### src/rtl/node_control.sv
// node_control: instruction sequencer for one compute node.
// Holds a small program memory, fetches and decodes 18-bit instructions, and
// drives the datapath control strobes. It also handshakes words on four input
// ports and four output ports.
//
// Ports
//   clk, reset             rising-edge clock, synchronous active-high reset
//   run                    1 = execute, 0 = halt at the next instruction boundary
//   prog_we/addr/data      program-memory write port (honoured only while idle)
//   prog_last              last program address; pc wraps to 0 after it
//   ACCond                 accumulator value from the datapath (two's complement)
//   in_valid/in_ready      per-input-port handshake
//   out_valid/out_ready    per-output-port handshake
//   SwpActiveReg, SwpinA, SwpinB, enBak, ALUdesk, datainstr   datapath controls
//   pc, busy, stall        status
//
// Bit numbering: the instruction format counts bits MSB-first (bit 0 is the
// MSB). Here the vectors are declared [N-1:0], so opcode = [17:14],
// src = [13:11], dst = [10:8], imm = [7:0], and the ACC sign bit is ACCond[7].
module node_control #(
   parameter int unsigned PROG_DEPTH = 16,
   parameter int unsigned AW         = 4
) (
   input  logic          clk,
   input  logic          reset,
   input  logic          run,
   input  logic          prog_we,
   input  logic [AW-1:0] prog_addr,
   input  logic [17:0]   prog_data,
   input  logic [AW-1:0] prog_last,
   input  logic [7:0]    ACCond,
   input  logic [3:0]    in_valid,
   output logic [3:0]    in_ready,
   output logic [3:0]    out_valid,
   input  logic [3:0]    out_ready,
   output logic          SwpActiveReg,
   output logic [1:0]    SwpinA,
   output logic          SwpinB,
   output logic          enBak,
   output logic [1:0]    ALUdesk,
   output logic [13:0]   datainstr,
   output logic [AW-1:0] pc,
   output logic          busy,
   output logic          stall
);

   typedef enum logic [1:0] {IDLE, EXEC, WAIT_IN, WAIT_OUT} state_t;

   typedef enum logic [3:0] {
      OP_NOP = 4'd0, OP_MOV = 4'd1, OP_SWP = 4'd2, OP_SAV = 4'd3,
      OP_ADD = 4'd4, OP_SUB = 4'd5, OP_NEG = 4'd6, OP_JMP = 4'd7,
      OP_JEZ = 4'd8, OP_JNZ = 4'd9, OP_JGZ = 4'd10, OP_JLZ = 4'd11
   } op_t;

   state_t        state_q, state_d;
   logic [AW-1:0] pc_q, pc_d;
   logic [17:0]   mem [PROG_DEPTH];

   logic [17:0]   instr;
   op_t           op;
   logic [2:0]    src, dst;
   logic [7:0]    imm;
   logic          need_in, src_avail, mov_to_port, jump_taken, effect;
   logic [AW-1:0] pc_inc;

   // Program memory: no reset, and writes are accepted only while idle.
   always_ff @(posedge clk) begin
      if (prog_we && (state_q == IDLE)) begin
         mem[prog_addr] <= prog_data;
      end
   end

   // Decode of the instruction at pc (stable through any wait state).
   always_comb begin
      instr       = mem[pc_q];
      op          = op_t'(instr[17:14]);
      src         = instr[13:11];
      dst         = instr[10:8];
      imm         = instr[7:0];
      need_in     = ((op == OP_MOV) || (op == OP_ADD) || (op == OP_SUB)) && !src[2];
      src_avail   = in_valid[src[1:0]];
      mov_to_port = (op == OP_MOV) && !dst[2];
      pc_inc      = (pc_q == prog_last) ? '0 : pc_q + AW'(1);
      jump_taken  = 1'b0;
      case (op)
         OP_JMP:  jump_taken = 1'b1;
         OP_JEZ:  jump_taken = (ACCond == 8'd0);
         OP_JNZ:  jump_taken = (ACCond != 8'd0);
         OP_JGZ:  jump_taken = ($signed(ACCond) > 8'sd0);
         OP_JLZ:  jump_taken = ACCond[7];
         default: jump_taken = 1'b0;
      endcase
      // Single cycle on which the instruction acts on the datapath.
      effect = ((state_q == EXEC) && run && !(need_in && !src_avail)) ||
               ((state_q == WAIT_IN) && src_avail);
   end

   // State register.
   always_ff @(posedge clk) begin
      if (reset) begin
         state_q <= IDLE;
         pc_q    <= '0;
      end else begin
         state_q <= state_d;
         pc_q    <= pc_d;
      end
   end

   // Next-state logic. An EXEC cycle is an instruction boundary, so run=0
   // there halts without executing; wait states always finish first.
   always_comb begin
      state_d = state_q;
      pc_d    = pc_q;
      case (state_q)
         IDLE: begin
            if (run) state_d = EXEC;
         end
         EXEC: begin
            if (!run) begin
               state_d = IDLE;
            end else if (need_in && !src_avail) begin
               state_d = WAIT_IN;
            end else if (mov_to_port) begin
               state_d = WAIT_OUT;
            end else begin
               pc_d = jump_taken ? imm[AW-1:0] : pc_inc;
            end
         end
         WAIT_IN: begin
            if (src_avail) begin
               if (mov_to_port) begin
                  state_d = WAIT_OUT;
               end else begin
                  pc_d    = pc_inc;
                  state_d = run ? EXEC : IDLE;
               end
            end
         end
         WAIT_OUT: begin
            if (out_ready[dst[1:0]]) begin
               pc_d    = pc_inc;
               state_d = run ? EXEC : IDLE;
            end
         end
         default: state_d = IDLE;
      endcase
   end

   // Output logic: idle control set except on the effect cycle.
   always_comb begin
      SwpActiveReg = 1'b0;
      SwpinA       = 2'b00;
      SwpinB       = 1'b0;
      enBak        = 1'b0;
      ALUdesk      = 2'b00;
      datainstr    = {3'd0, 3'd7, 8'd0};
      in_ready     = '0;
      out_valid    = '0;
      if (effect) begin
         if (need_in) in_ready[src[1:0]] = 1'b1;
         case (op)
            OP_MOV: datainstr = {src, dst, imm};
            OP_SAV: datainstr = {3'd4, 3'd5, imm};
            OP_SWP: begin
               SwpActiveReg = 1'b1;
               SwpinA       = 2'b11;
               SwpinB       = 1'b1;
               enBak        = 1'b1;
               datainstr    = {src, 3'd7, imm};
            end
            OP_ADD, OP_SUB, OP_NEG: begin
               SwpActiveReg = 1'b1;
               SwpinA       = 2'b01;
               ALUdesk      = (op == OP_ADD) ? 2'b00 : (op == OP_SUB) ? 2'b01 : 2'b10;
               datainstr    = {src, 3'd7, imm};
            end
            default: ;
         endcase
      end
      if (state_q == WAIT_OUT) out_valid[dst[1:0]] = 1'b1;
   end

   assign pc    = pc_q;
   assign busy  = (state_q != IDLE);
   assign stall = (state_q == WAIT_IN) || (state_q == WAIT_OUT);

endmodule

### config.mk
export PLATFORM = ihp-sg13g2
export DESIGN_NAME = node_control
export DESIGN_NICKNAME = d
export VERILOG_FILES = /design/src/rtl/node_control.sv
export SDC_FILE = /design/constraint.sdc
export NUM_CORES = 1
export LEC_CHECK = 0
export BUFFER_PORTS_ARGS = -buffer_cell sg13g2_buf_2
export CAP_MARGIN = 10
export CORE_MARGIN = 22
export CORE_UTILIZATION = 55
export CTS_BUF_LIST = sg13g2_buf_8
export DETAILED_ROUTE_END_ITERATION = 8
export PLACE_DENSITY_LB_ADDON = 0.3
export SETUP_SLACK_MARGIN = 0.05
export SYNTH_ARGS = -nofsm -noshare
export SYNTH_HDL_FRONTEND = slang
export SYNTH_SLANG_ARGS = --single-unit
### constraint.sdc
create_clock -name clk -period 1.9 [get_ports clk]
set_input_delay 0 -clock clk [delete_from_list [all_inputs] [get_ports clk]]
set_output_delay 0 -clock clk [all_outputs]
set_load 0.01 [all_outputs]
After elaboration in Yosys (flattened, before gate mapping)
Memories as Yosys holds them, arrays and structs flattened. A register that Yosys moved wholly into a read port is not among the register bits. Index checks and enable logic that the tools add are counted. Widths: inputs -> output; s select.

Eq/ne operators: 23. Reductions and logical operators: 26. $lt $le $gt $ge: 5. Add/sub/neg operators: 1. Muxes and demuxes: 46.

Operators by type and width (number): $mux 4 (13); $pmux 14 s3 (1); $mux 2 (12); $eq 4x3->1 const B (4); $eq 4x4->1 const B (4); $mux 14 (1); $ne 2x2->1 const B (7); $pmux 4 s3 (1); $mux 1 (11); $logic_and 1x1->1 (9); $eq 4x2->1 const B (2); $gt 8x1->1 const B (1); $logic_not 8->1 (1); $pmux 2 s4 (1); $reduce_bool 8->1 (1); $reduce_and 7->1 (1); $lt 2x3->1 const B (2); $pmux 1 s5 (1); $add 4x1->4 const B (1); $bmux 1 s2 (2); $demux 1 s2 (2); $eq 2x2->1 const B (2); $eq 4x1->1 const B (1); $eq 4x4->1 (1); other kinds (12) (19).

Memories: 1. Memory bits (writable): 288. Bits in registers: 6. Input bits: 46. Logic and storage cells: 104.

Memory list: mem (words 16, bits a word 18, read ports 1, clocked after memory_dff 1, write ports 1, line 57) `logic [17:0] mem [PROG_DEPTH];`.

Depth between registers and ports, before layout
Gate-level depths: netlist of the first run.

Word-level depth: 10. Mapped depth: 13. Depth with buffers taken out: 8.

Least setup slack after synthesis of the first run
OpenSTA, ideal clock, no wires.

Path type: register to register. Start point: reg with a tool-made name. End point: reg with a tool-made name. Required time: 1.768 ns. Stages on the path, launching flop included: 12. Data arrival time: 1.772 ns. Setup slack: -0.003 ns. Library setup time: 0.132 ns. Buffers on the path: 4. Path through: dfrbpq_1 buf_16 buf_8 buf_4 mux4_1 mux4_1 nor4_2 a221oi_1 o21ai_1 buf_4 mux2_1 o21ai_1.

==> metrics.md, run 1 <==
| Metric | Value |
|---|---|
| Run status | `finished, violations left` |
| Failing checks | `negative setup slack` |
| Arrival time at the worst endpoint | `2.05 ns` |
| Max-slew headroom | `83.9%` |
| VDD IR max | `6360 uV` |
| Sw Share | `20.7%` |
| Area of the multi-input gates | `10,600 sq um` |
| Detail Route Antenna Nets | `0` |
| Worst-path clk slew | `0.03 ns` |
| Power Total | `19.6 mW` |
| I/O pins | `81` |
| Routed vias/inst | `5.99` |
| Final Core Density | `67.6%` |
| Final wirelength | `49.6 mm` |
| Drt pass-1 iters | `4` |
| Sequential fraction of the synthesis area | `55.4%` |
| CP Depth | `12` |
| Worst-path cell chain | `buf_8 -> mux4_1 -> mux4_1 -> nor2_2 -> nor4_2 -> buf_2 -> nor2b_1 -> o21ai_1 -> nor3_2 -> buf_8 -> and2_2 -> buf_8` |
| Post-synth top cells | `mux2_1 (308), dfrbpq_1 (298), mux4_1 (86)` |
| Largest net degree at the start of global routing | `9` |
| Post-Syn Area | `26,300 sq um` |
| Comb pwr share | `23.8%` |
| Post-DP Area | `30,100 sq um` |
| Reg2Reg Depth | `10` |
| PwrDens | `617 nW/um^2` |
| Psw | `4.06 mW` |
| Number of synthesized register bits | `298` |
| Area leader, netlist | `dfrbpq_1` |
| Area of the core | `47,100 sq um` |
| Initial antenna violation count | `0` |
| Die ar. | `69,100 sq um` |
| Initial DRC Count | `517` |
| Crit-path max FO | `8` |
| Unique masters post-synth | `33` |
| Top-count cell post-synth | `mux2_1` |
| P_int | `15.6 mW` |
| Root Driver | `buf_8` |
| Clock power frac | `17.7%` |
| Share of layout cells above drive strength 1 | `14.9%` |
| Ys flop type | `dfrbpq_1` |
| Tap cell count | `0` |
| Area Overhead vs Synth | `20.8%` |
| Filler cell count | `2,066` |
| TritonCTS clock tree | `built` |
| Die W | `263 um` |
| Residual DRC count | `0` |
| Synth area leaders | `dfrbpq_1 (55%), mux2_1 (21%), mux4_1 (12%)` |
| Setup slack after layout | `-0.147 ns` |
| Mean Syn Cell Area | `26.3 sq um` |
| Register area | `14,600 sq um` |
| Die height | `263 um` |
| Diodes inserted | `0` |
| Leak | `1180 nW` |
| Crit-path leading delay family | `multiplexers` |
| CTS Buf Count | `47` |
| Fmax | `488 MHz` |
| Wire length per cell | `32.2 um` |
| YS warnings | `1` |
| Max Cap Violations | `0` |
| Vias in the first global route | `9,906` |
| Synthesized instance count | `1,002` |
| PortBufs | `80` |
| Gr ovfl total | `0` |
| Slowest CP cell | `mux4_1` |
| Required @ worst endpoint | `1.90 ns` |
| GPL Wtd Cong | `0.531` |
| Pre-CTS setup slack | `-0.117 ns` |
| Critical path type | `reg2out` |
| Global-route wire length before repair | `74.3 mm` |
| Hold Path Class | `in2reg` |
| DR vias | `9,229` |
| Starting Density | `56.0%` |
| H-tree Lvls | `3` |
| Most frequent CP cell | `buf_8` |
| Worst Path Buf+Inv | `4` |
| Worst-margin pin slew | `0.403 ns` |
| Max-slew violation count | `0` |
| Sink Count | `298` |
| Clk buf depth | `3` |
| Num rows | `57` |
| Crit. End Element | `primary output` |
| Tcrit/Tclk final | `108%` |
| # setup viols final | `32` |
| Final Critical Period | `2.05 ns` |
| Cells on Worst Hold Path | `3` |
| Nets@finish | `1,586` |
| Fin. Hold Viols | `0` |
| Unrepaired setup endpoints after global routing | `true` |
| Max-fanout violation count | `0` |
| Total track usage | `9.34%` |
| Dpl hpwl | `37.3 mm` |
| CP max stage delay | `0.28 ns` |
| Clock insertion delay at the later pin of the skew report | `0.29 ns` |
| Worst Clk Skew | `0.00665 ns` |
| Element type at the critical path start | `register` |
| Flop pwr share | `58.5%` |
| Synth top area share | `55.4%` |
| Worst Hold Launch | `prog_data[7]` |
| Finished Cell Area | `31,800 sq um` |
[worst min-delay path: stages]
cell and delay, ns:
buf_2 0.07, buf_1 0.14, mux2_1 0.14
[sequential cells by signal (all words and copies together) (netlist names), named ones only]
register	cells
mem	288
pc	4
state_q	2
[through the flow]
step                      setup TNS [ns]  hold slack [ns]  std cells
after floorplan                        0            0.127       1299
after global placement            -0.253            0.188       1458
after detailed placement          -0.849            0.194       1458
after CTS                          -4.09           0.0702       1535
after global routing               -7.77           0.0726       1541
final                              -2.95           0.0885       1541
[cell usage in the layout (no fill, tap or decap), types with 2 or more instances in the layout]
cell,Yosys,layout
nand2_1,14,13
nor2b_1,10,9
nand3b_1,5,5
buf_4,8,11
dlygate4sd3_1,0,17
nand3_1,10,10
nor4_1,2,2
a22oi_1,3,3
nor3_1,13,8
and2_1,14,13
and4_1,3,3
a21oi_1,14,14
nor4_2,2,2
nor2_1,30,25
a21o_1,3,3
dfrbpq_2,0,3
buf_8,8,71
buf_1,85,131
nor3_2,1,6
a221oi_1,7,7
and3_1,4,3
buf_2,8,118
nor2_2,1,6
dfrbpq_1,298,295
nand4_1,9,9
mux2_1,308,307
o21ai_1,9,9
xnor2_1,4,4
nand2b_1,8,8
inv_1,29,28
or2_1,2,2
tiehi,1,298
mux4_1,86,86
buf_16,2,4
[kinds of logic after synthesis]
family	count (synthesis)	synth area share, %
and+or+nand+nor	128	4.50
AOI/OAI and AO/OA	36	1.45
other	1	0.0275
DFF	298	55.4
muxes	394	33.6
xor gates and xnor gates	4	0.220
buffers and inverters	141	4.76
[metal layers]
metal   vias to the layer above  part of all wire [%]  track usage (%)  wire length [um]
Metal5                        -                     0                0                 0
Metal4                        0                   2.1          0.00629              1050
Metal3                      181                    45             15.0             22300
Metal2                     4298                    53             23.2             26200
Metal1                     4750                     -                -                 -
[path summary, 6_finish.rpt]
path / end / slack (ns)
max: datainstr[7] / -0.15
min: mem[13][7] / 0.09
max reg2reg: register / -0.07
min reg2reg: mem[1][5] / 0.32
[layout make-up]
cell class	instances	share of cell area [%]
inverter	30	0.536
sequential	298	45.9
multi-input combinational	562	33.2
clock buffer	49	3.63
tie	298	6.80
timing repair buffer	303	9.93
clock inverter	1	0.0570
[power groups by stage]
stage / clock, mW / sequential (mW) / combinational, mW
final: 3.48 / 11.5 / 4.67
after global routing: 3.69 / 11.6 / 4.99
after CTS: 3.49 / 11.5 / 4.61
after detailed placement: 0 / 11.6 / 4.42
after global placement: 0 / 11.5 / 4.33
after floorplan: 0 / 11.3 / 3.44
[repair_timing]
action	in CTS	in global routing
pin swaps	6	2
hold buffers	17	0
setup buffers	10	7
cloned	0	0
endpoints found under the setup margin	34	88
hold endpoints to repair	44	0
gates resized for setup	28	8
Note: power is estimated with default switching activity, not from simulation.
==> run 2, diff against run 1 <==
--- a/config.mk
+++ b/config.mk
@@ -5,6 +5,7 @@
 export SDC_FILE = /design/constraint.sdc
 export NUM_CORES = 1
 export LEC_CHECK = 0
+export ABC_AREA = 1
 export BUFFER_PORTS_ARGS = -buffer_cell sg13g2_buf_2
 export CAP_MARGIN = 10
 export CORE_MARGIN = 22
==> run 2 against run 1 <==
  * Register-to-register slack better by 0.05 ns
  * Global-route usage grew 1.6 points
  * Combinational power up 96%
  * The flow still finishes with violations (negative setup slack)
  * Cell count grew 60%
==> metrics.md, run 2 <==
| Metric | Value |
|---|---|
| Run status | `finished, violations left` |
| Failing checks | `negative setup slack` |
| Die height | `268 um (+2.1%)` |
| Residual DRC count | `0 (unchanged)` |
| Filler cell count | `2,513 (+22%)` |
| Initial DRC Count | `904 (+75%)` |
| Number of synthesized register bits | `298 (unchanged)` |
| Top-count cell post-synth | `nand2_1` |
| Flop pwr share | `51.5% (-7.0 points)` |
| Clk buf depth | `3 (unchanged)` |
| Placed insts | `2,352 (+61%)` |
| Final Critical Period | `2.09 ns (+0.0404 ns)` |
| Required @ worst endpoint | `1.90 ns (about the same)` |
| Drt pass-1 iters | `5 (+1)` |
| CTS Buf Count | `47 (unchanged)` |
| PortBufs | `80 (unchanged)` |
| Most common cell after layout, fill and taps aside | `nand2_1` |
| Num rows | `59 (+3.5%)` |
| Hold Path Class | `in2reg` |
| Synth top area share | `52.7% (-2.7 points)` |
| Top layer in use | `Metal5` |
| Ys flop type | `dfrbpq_1` |
| Share of layout cells above drive strength 1 | `12.1% (-2.8 points)` |
| Synthesized instance count | `1,842 (+84%)` |
| Routed vias/inst | `5.81 (-3.0%)` |
| Unique masters post-synth | `32 (-3.0%)` |
| Psw | `7.74 mW (+90%)` |
| Wire length per cell | `24.7 um (-23%)` |
| Fin. Hold Viols | `0 (unchanged)` |
| PwrDens | `777 nW/um^2 (+26%)` |
| Largest net degree at the start of global routing | `9 (unchanged)` |
| Worst Clk Skew | `0.0132 ns (+0.00655 ns)` |
| Final wirelength | `60.9 mm (+23%)` |
| Register area | `14,600 sq um (about the same)` |
| Leak | `1210 nW (+2.8%)` |
| GPL Wtd Cong | `0.558 (+5.1%)` |
| Element type at the critical path start | `register` |
| Max-slew headroom | `89.2% (+5.2 points)` |
| Die W | `268 um (+2.1%)` |
| Worst-path clk slew | `0.04 ns (about the same)` |
| Post-Syn Area | `27,700 sq um (+5.1%)` |
| Largest register FFs | `288 (unchanged)` |
| DR vias | `14,300 (+55%)` |
| Gr ovfl total | `0 (unchanged)` |
| Post-Layout Cell Count | `2,464 (+60%)` |
| Metal4 Wirelength | `3.63 mm (+250%)` |
| Max-slew violation count | `0 (unchanged)` |
| Critical path type | `reg2out` |
| Largest Register | `mem` |
| Root Driver | `buf_8` |
| Area of the core | `50,000 sq um (+6.2%)` |
| Setup slack after layout | `-0.188 ns (-0.0404 ns)` |
| Largest family of logic cells by synthesized area | `simple AND/OR/NAND/NOR gates` |
| Crit. End Element | `primary output` |
| Sum Neg Setup Slack | `-3.63 ns (-0.681 ns)` |
| R2r setup slk | `-0.02 ns (+0.05 ns)` |
| Detail Route Antenna Nets | `0 (unchanged)` |
| Pre-CTS setup slack | `-0.0273 ns (+0.0893 ns)` |
| Sw Share | `29.7% (+9.0 points)` |
| Global-route wire length before repair | `93.7 mm (+26%)` |
| I/O pins | `81 (unchanged)` |
| Vias in the first global route | `13,900 (+40%)` |
| Metal3 routed WL | `27.0 mm (+21%)` |
| Diodes inserted | `0 (unchanged)` |
| Crit-path max FO | `8 (unchanged)` |
| Die ar. | `72,000 sq um (+4.2%)` |
| Max Cap Violations | `0 (unchanged)` |
| Unrepaired setup endpoints after global routing | `true` |
| Simple-Gate Fraction of Synth Area | `24.2% (+20 points)` |
| TritonCTS clock tree | `built` |
| Comb pwr share | `35.0% (+11 points)` |
| P_int | `18.3 mW (+18%)` |
| # setup viols final | `33 (+3.1%)` |
| Mean Syn Cell Area | `15.0 sq um (-43%)` |
| Dpl hpwl | `46.7 mm (+25%)` |
| Tcrit/Tclk final | `110% (+2.1 points)` |
| Clock power frac | `13.4% (-4.3 points)` |
| Nets@finish | `2,509 (+58%)` |
| VDD IR max | `37,100 uV (+480%)` |
| Sequential fraction of the synthesis area | `52.7% (-2.7 points)` |
| Compound-cell area share of the yosys netlist | `14.8% (+13 points)` |
| Tap cell count | `0 (unchanged)` |
| Total track usage | `10.9% (+1.6 points)` |
| Area leader, netlist | `dfrbpq_1` |
| Worst-margin pin slew | `0.272 ns (-0.131 ns)` |
| Mux contribution to synthesized area | `0.0655% (-34 points)` |
| Starting Density | `55.4% (-0.61 points)` |
| Max-fanout violation count | `0 (unchanged)` |
| Xor-xnor portion of the synthesized cell area | `0.262% (+0.042 points)` |
| YS warnings | `1 (unchanged)` |
| Sink Count | `298 (unchanged)` |
| H-tree Lvls | `3 (unchanged)` |
| Min Hold Slack | `0.0241 ns (-0.0644 ns)` |
| Most frequent cells in the layout | `nand2_1 (421), o21ai_1 (363), tiehi (298)` |
| Initial antenna violation count | `0 (unchanged)` |
| Arrival time at the worst endpoint | `2.09 ns (+0.04 ns)` |
| Area Overhead vs Synth | `21.3%` |
| Clock insertion delay at the later pin of the skew report | `0.29 ns (about the same)` |
| Post-synth top cells | `nand2_1 (437), o21ai_1 (363), dfrbpq_1 (298)` |
| Metal2 WL | `30.3 mm (+16%)` |
| Fmax | `479 MHz (-1.9%)` |
| Area of the multi-input gates | `11,100 sq um (+4.8%)` |
| Synth area leaders | `dfrbpq_1 (53%), o21ai_1 (12%), nand2_1 (11%)` |
## run 2: cell types whose count changed after synthesis, moves of 10 or more
cell,delta
a21oi_1,+68
and2_1,-10
buf_1,+25
inv_1,+84
mux2_1,-307
mux4_1,-86
nand2_1,+423
nand2_2,+16
nand2b_1,+67
nand3_1,+148
nor2_1,+36
nor2b_1,+23
o21ai_1,+354
## run 2: power by group through the flow
stage	registers [mW]	clock network (mW)	logic [mW]
floorplan	13.1	0	5.73
global placement	13.4	0	7.53
detailed placement	13.5	0	7.79
CTS	13.4	3.52	8.58
global route	13.6	3.73	10.1
finish	13.4	3.50	9.13
## run 2: worst max-delay path: stages, from the launching register on
cell and delay, ns:
dfrbpq_2 0.20, buf_8 0.10, buf_2 0.10, buf_8 0.09, nor2_1 0.06, nand3b_1 0.08, nand3_1 0.09, nand3_1 0.06
nand2_2 0.11, nor2_2 0.08, nand3_1 0.12, nand2_2 0.06, nand3_1 0.11, nand2_2 0.06, nand2_2 0.07, buf_2 0.10
inv_4 0.04, nor2_2 0.05, nor2_2 0.08, nor2_2 0.04, buf_2 0.09
## run 2: logic make-up (layout without fill, tap and decap cells)
family / after synthesis / count (layout)
mux: 1 / 1
simple gates: 826 / 826
compound gates: 449 / 449
buf+inv: 262 / 587
xor+xnor: 5 / 5
flops: 298 / 298
other cells: 1 / 298
## run 2: metal layers
metal | vias to the layer above | global-route usage, %
Metal2 | 6542 | 26.7
Metal3 | 546 | 17.4
Metal4 | 6 | 0.636
Metal5 | - | 0
Metal1 | 7214 | -
## run 2: metrics by stage
step | total power [mW] | cell area [sq um] | utilization (%)
floorplan | 18.8 | 29800 | -
global route | 27.5 | 33600 | 67.2
CTS | 25.5 | 33300 | 66.7
detailed placement | 21.3 | 31300 | 62.7
finish | 26.1 | 33600 | 67.2
global placement | 21.0 | 31300 | 62.7
## run 2: timing repair
item,4_1_cts,5_1_grt
hold buffers,11,1
gates resized for setup,69,38
hold endpoints to repair,29,2
pin swaps,29,17
setup buffers,57,15
setup endpoints to repair,35,163
## run 2: final cells by class
class / count / share of cell area, %
inverter: 117 / 2.00
timing repair buffer: 420 / 11.6
clock inverter: 1 / 0.0540
multi-input combinational: 1281 / 33.0
sequential: 298 / 43.5
clock buffer: 49 / 3.44
tie: 298 / 6.44
## run 2: worst paths after layout
| kind | start | end | cells past startpoint |
|---|---|---|---|
| max | register | datainstr[12] | 20 |
| min | prog_data[2] | mem[9][2] | 3 |
| max reg2reg | register | register | 21 |
| min reg2reg | mem[10][6] | mem[10][6] | 2 |
==> run 3, diff against run 2 <==
--- a/config.mk
+++ b/config.mk
@@ -17,3 +17,4 @@
 export SYNTH_ARGS = -nofsm -noshare
 export SYNTH_HDL_FRONTEND = slang
 export SYNTH_SLANG_ARGS = --single-unit
+export TNS_END_PERCENT = 30
==> run 3 against run 2 <==
  * The run still ends with negative setup slack unresolved
  * Critical path depth fell by 2
  * Utilization grew 0.50 points
  * Sequential share of layout area is 0.32 points lower
  * Total power increased by 1.5%
  * Critical path type unchanged
  * Setup slack lost 0.058 ns
==> metrics.md, run 3 (synthesis gave the netlist of run 2 again) <==
| Metric | Value |
|---|---|
| Run status | `finished, violations left` |
| Failing checks | `negative setup slack` |
| Psw | `7.88 mW (+1.8%)` |
| Fin. Hold Viols | `0 (unchanged)` |
| Wire length per cell | `24.8 um (+0.38%)` |
| Die height | `268 um (unchanged)` |
| R2r setup slk | `-0.17 ns (-0.15 ns)` |
| Share of layout cells above drive strength 1 | `13.4% (+1.3 points)` |
| Nets@finish | `2,515 (+0.24%)` |
| Worst-margin pin slew | `0.258 ns (-0.0133 ns)` |
| P_int | `18.6 mW (+1.3%)` |
| Starting Density | `55.4% (unchanged)` |
| Crit. End Element | `primary output` |
| Clock power frac | `13.2% (-0.2 points)` |
| Die ar. | `72,000 sq um (unchanged)` |
| Global-route wire length before repair | `93.8 mm (+0.11%)` |
| Residual DRC count | `0 (unchanged)` |
| Routed vias/inst | `5.79 (-0.31%)` |
| Tap cell count | `0 (unchanged)` |
| Metal4 Wirelength | `3.45 mm (-4.8%)` |
| Area of the multi-input gates | `11,200 sq um (+0.79%)` |
| Worst Clk Skew | `0.0125 ns (-0.000733 ns)` |
| Sw Share | `29.8% (+0.086 points)` |
| CTS Buf Count | `47 (unchanged)` |
| Gr ovfl total | `0 (unchanged)` |
| Crit-path max FO | `8 (unchanged)` |
| Required @ worst endpoint | `1.90 ns (about the same)` |
| Num rows | `59 (unchanged)` |
| Register area | `14,600 sq um (unchanged)` |
| Most common cell after layout, fill and taps aside | `nand2_1` |
| # setup viols final | `28 (-15%)` |
| Initial antenna violation count | `0 (unchanged)` |
| Drt pass-1 iters | `6 (+1)` |
| Diodes inserted | `0 (unchanged)` |
| Leak | `1210 nW (-0.31%)` |
| Filler cell count | `2,467 (-1.8%)` |
| Vias in the first global route | `13,900 (+0.15%)` |
| Area of the core | `50,000 sq um (unchanged)` |
| PortBufs | `80 (unchanged)` |
| Die W | `268 um (unchanged)` |
| Worst Hold Endpoint | `mem[9][2]` |
| Post-Layout Cell Count | `2,470 (+0.24%)` |
| Element type at the critical path start | `register` |
| Clk buf depth | `3 (unchanged)` |
| Arrival time at the worst endpoint | `2.15 ns (+0.06 ns)` |
| Cells on Worst Hold Path | `3 (unchanged)` |
| Max-slew headroom | `89.7% (+0.53 points)` |
| Max-slew violation count | `0 (unchanged)` |
| Placed insts | `2,352 (unchanged)` |
| H-tree Lvls | `3 (unchanged)` |
| Setup slack after layout | `-0.246 ns (-0.0580 ns)` |
| PwrDens | `782 nW/um^2 (+0.72%)` |
| Sink Count | `298 (unchanged)` |
| Comb pwr share | `35.9% (+0.9 points)` |
| Metal2 WL | `30.8 mm (+1.5%)` |
| Reg2reg end | `state_q[0]` |
| Clock insertion delay at the later pin of the skew report | `0.29 ns (about the same)` |
| Max Cap Violations | `0 (unchanged)` |
| VDD IR max | `17,600 uV (-53%)` |
| Tcrit/Tclk final | `113% (+3.1 points)` |
| Most frequent cells in the layout | `nand2_1 (410), o21ai_1 (363), tiehi (298)` |
| Hold Path Class | `in2reg` |
| Largest Register | `mem` |
| Largest register FFs | `288 (unchanged)` |
| Final Critical Period | `2.15 ns (+0.0580 ns)` |
| TritonCTS clock tree | `built` |
| Final wirelength | `61.3 mm (+0.62%)` |
| Critical path type | `reg2out` |
| Power Total | `26.5 mW (+1.5%)` |
| GPL Wtd Cong | `0.558 (unchanged)` |
| I/O pins | `81 (unchanged)` |
| Total track usage | `10.9% (about the same)` |
| Max-fanout violation count | `0 (unchanged)` |
| Reg2Reg Depth | `22 (+4.8%)` |
| Unrepaired setup endpoints after global routing | `true` |
| Worst-path clk slew | `0.04 ns (about the same)` |
| Flop pwr share | `50.8% (-0.7 points)` |
| Root Driver | `buf_8` |
| Initial DRC Count | `862 (-4.6%)` |
| Largest net degree at the start of global routing | `9 (unchanged)` |
| DR vias | `14,300 (-0.070%)` |
| Fmax | `466 MHz (-2.7%)` |
| Area Overhead vs Synth | `22.2%` |
| Metal3 routed WL | `27.0 mm (+0.34%)` |
| Dpl hpwl | `46.7 mm (unchanged)` |
| Top layer in use | `Metal5` |
| Worst Hold Launch | `prog_data[2]` |
| Detail Route Antenna Nets | `0 (unchanged)` |
==> run 3: cell types whose count changed in the layout (fill, tap and decap cells not counted), sizes merged <==
cell / delta
buf: +6
==> run 3: area by class of cell <==
cell class | instances | share of cell area, %
clock inverter | 1 | 0.0536
multi-input combinational | 1281 | 33.0
clock buffer | 49 | 3.42
timing repair buffer | 426 | 12.0
inverter | 117 | 1.99
sequential | 298 | 43.2
tie | 298 | 6.39
==> run 3: worst max-delay path, cell delays in order, from the launching register on <==
cell and delay, ns:
dfrbpq_2 0.21, buf_8 0.10, inv_8 0.05, buf_16 0.08, buf_1 0.08, nand2_2 0.04, nand3_1 0.07, nand3_1 0.06
nand3_1 0.16, nand2_2 0.11, buf_1 0.10, buf_1 0.09, nor2_1 0.07, nand2_2 0.06, nand2_2 0.07, o21ai_1 0.21
buf_8 0.17, nor2b_2 0.04, buf_2 0.08
==> run 3: power by group through the flow <==
stage                     logic [mW]  registers (mW)  clock network, mW
after floorplan                 5.73            13.1                  0
after global placement          7.53            13.4                  0
after detailed placement        7.79            13.5                  0
after CTS                       8.57            13.4               3.52
after global routing            10.5            13.6               3.73
final                           9.51            13.4               3.50
==> run 3: worst max-delay path by stage <==
stage                         from           end  slack (ns)  cells after the start
after floorplan           register      register        0.32                     17
after detailed placement  register      register       -0.03                     12
final                     register  datainstr[1]       -0.25                     18
after CTS                 register  datainstr[5]       -0.13                     18
after global routing      register  datainstr[1]       -0.41                     18
after global placement    register      register       -0.01                     13
==> run 3: repair_timing <==
item | 4_1_cts | 5_1_grt
gates resized for setup | 67 | 87
endpoints found under the hold margin | 29 | 2
setup buffers | 48 | 23
pin swaps | 24 | 26
endpoints found under the setup margin | 35 | 163
cloned | 0 | 0
hold buffers | 11 | 1
==> run 3: stage by stage <==
step	setup TNS, ns	setup WS, ns	cell area [sq um]	util, %	hold WS, ns
2_1_floorplan	0	0.323	29800	-	0.0527
3_3_place_gp	-0.0475	-0.0141	31300	62.7	0.135
3_5_place_dp	-0.151	-0.0273	31300	62.7	0.143
4_1_cts	-2.95	-0.129	33300	66.7	0.000639
5_1_grt	-10.39	-0.410	33800	67.7	0.0136
6_report	-4.78	-0.246	33800	67.7	0.0240
==> run 3: metal layers <==
metal / vias to the layer above / global-route usage (%)
Metal5: - / 0
Metal4: 6 / 0.762
Metal3: 492 / 17.4
Metal2: 6567 / 26.6
Metal1: 7233 / -
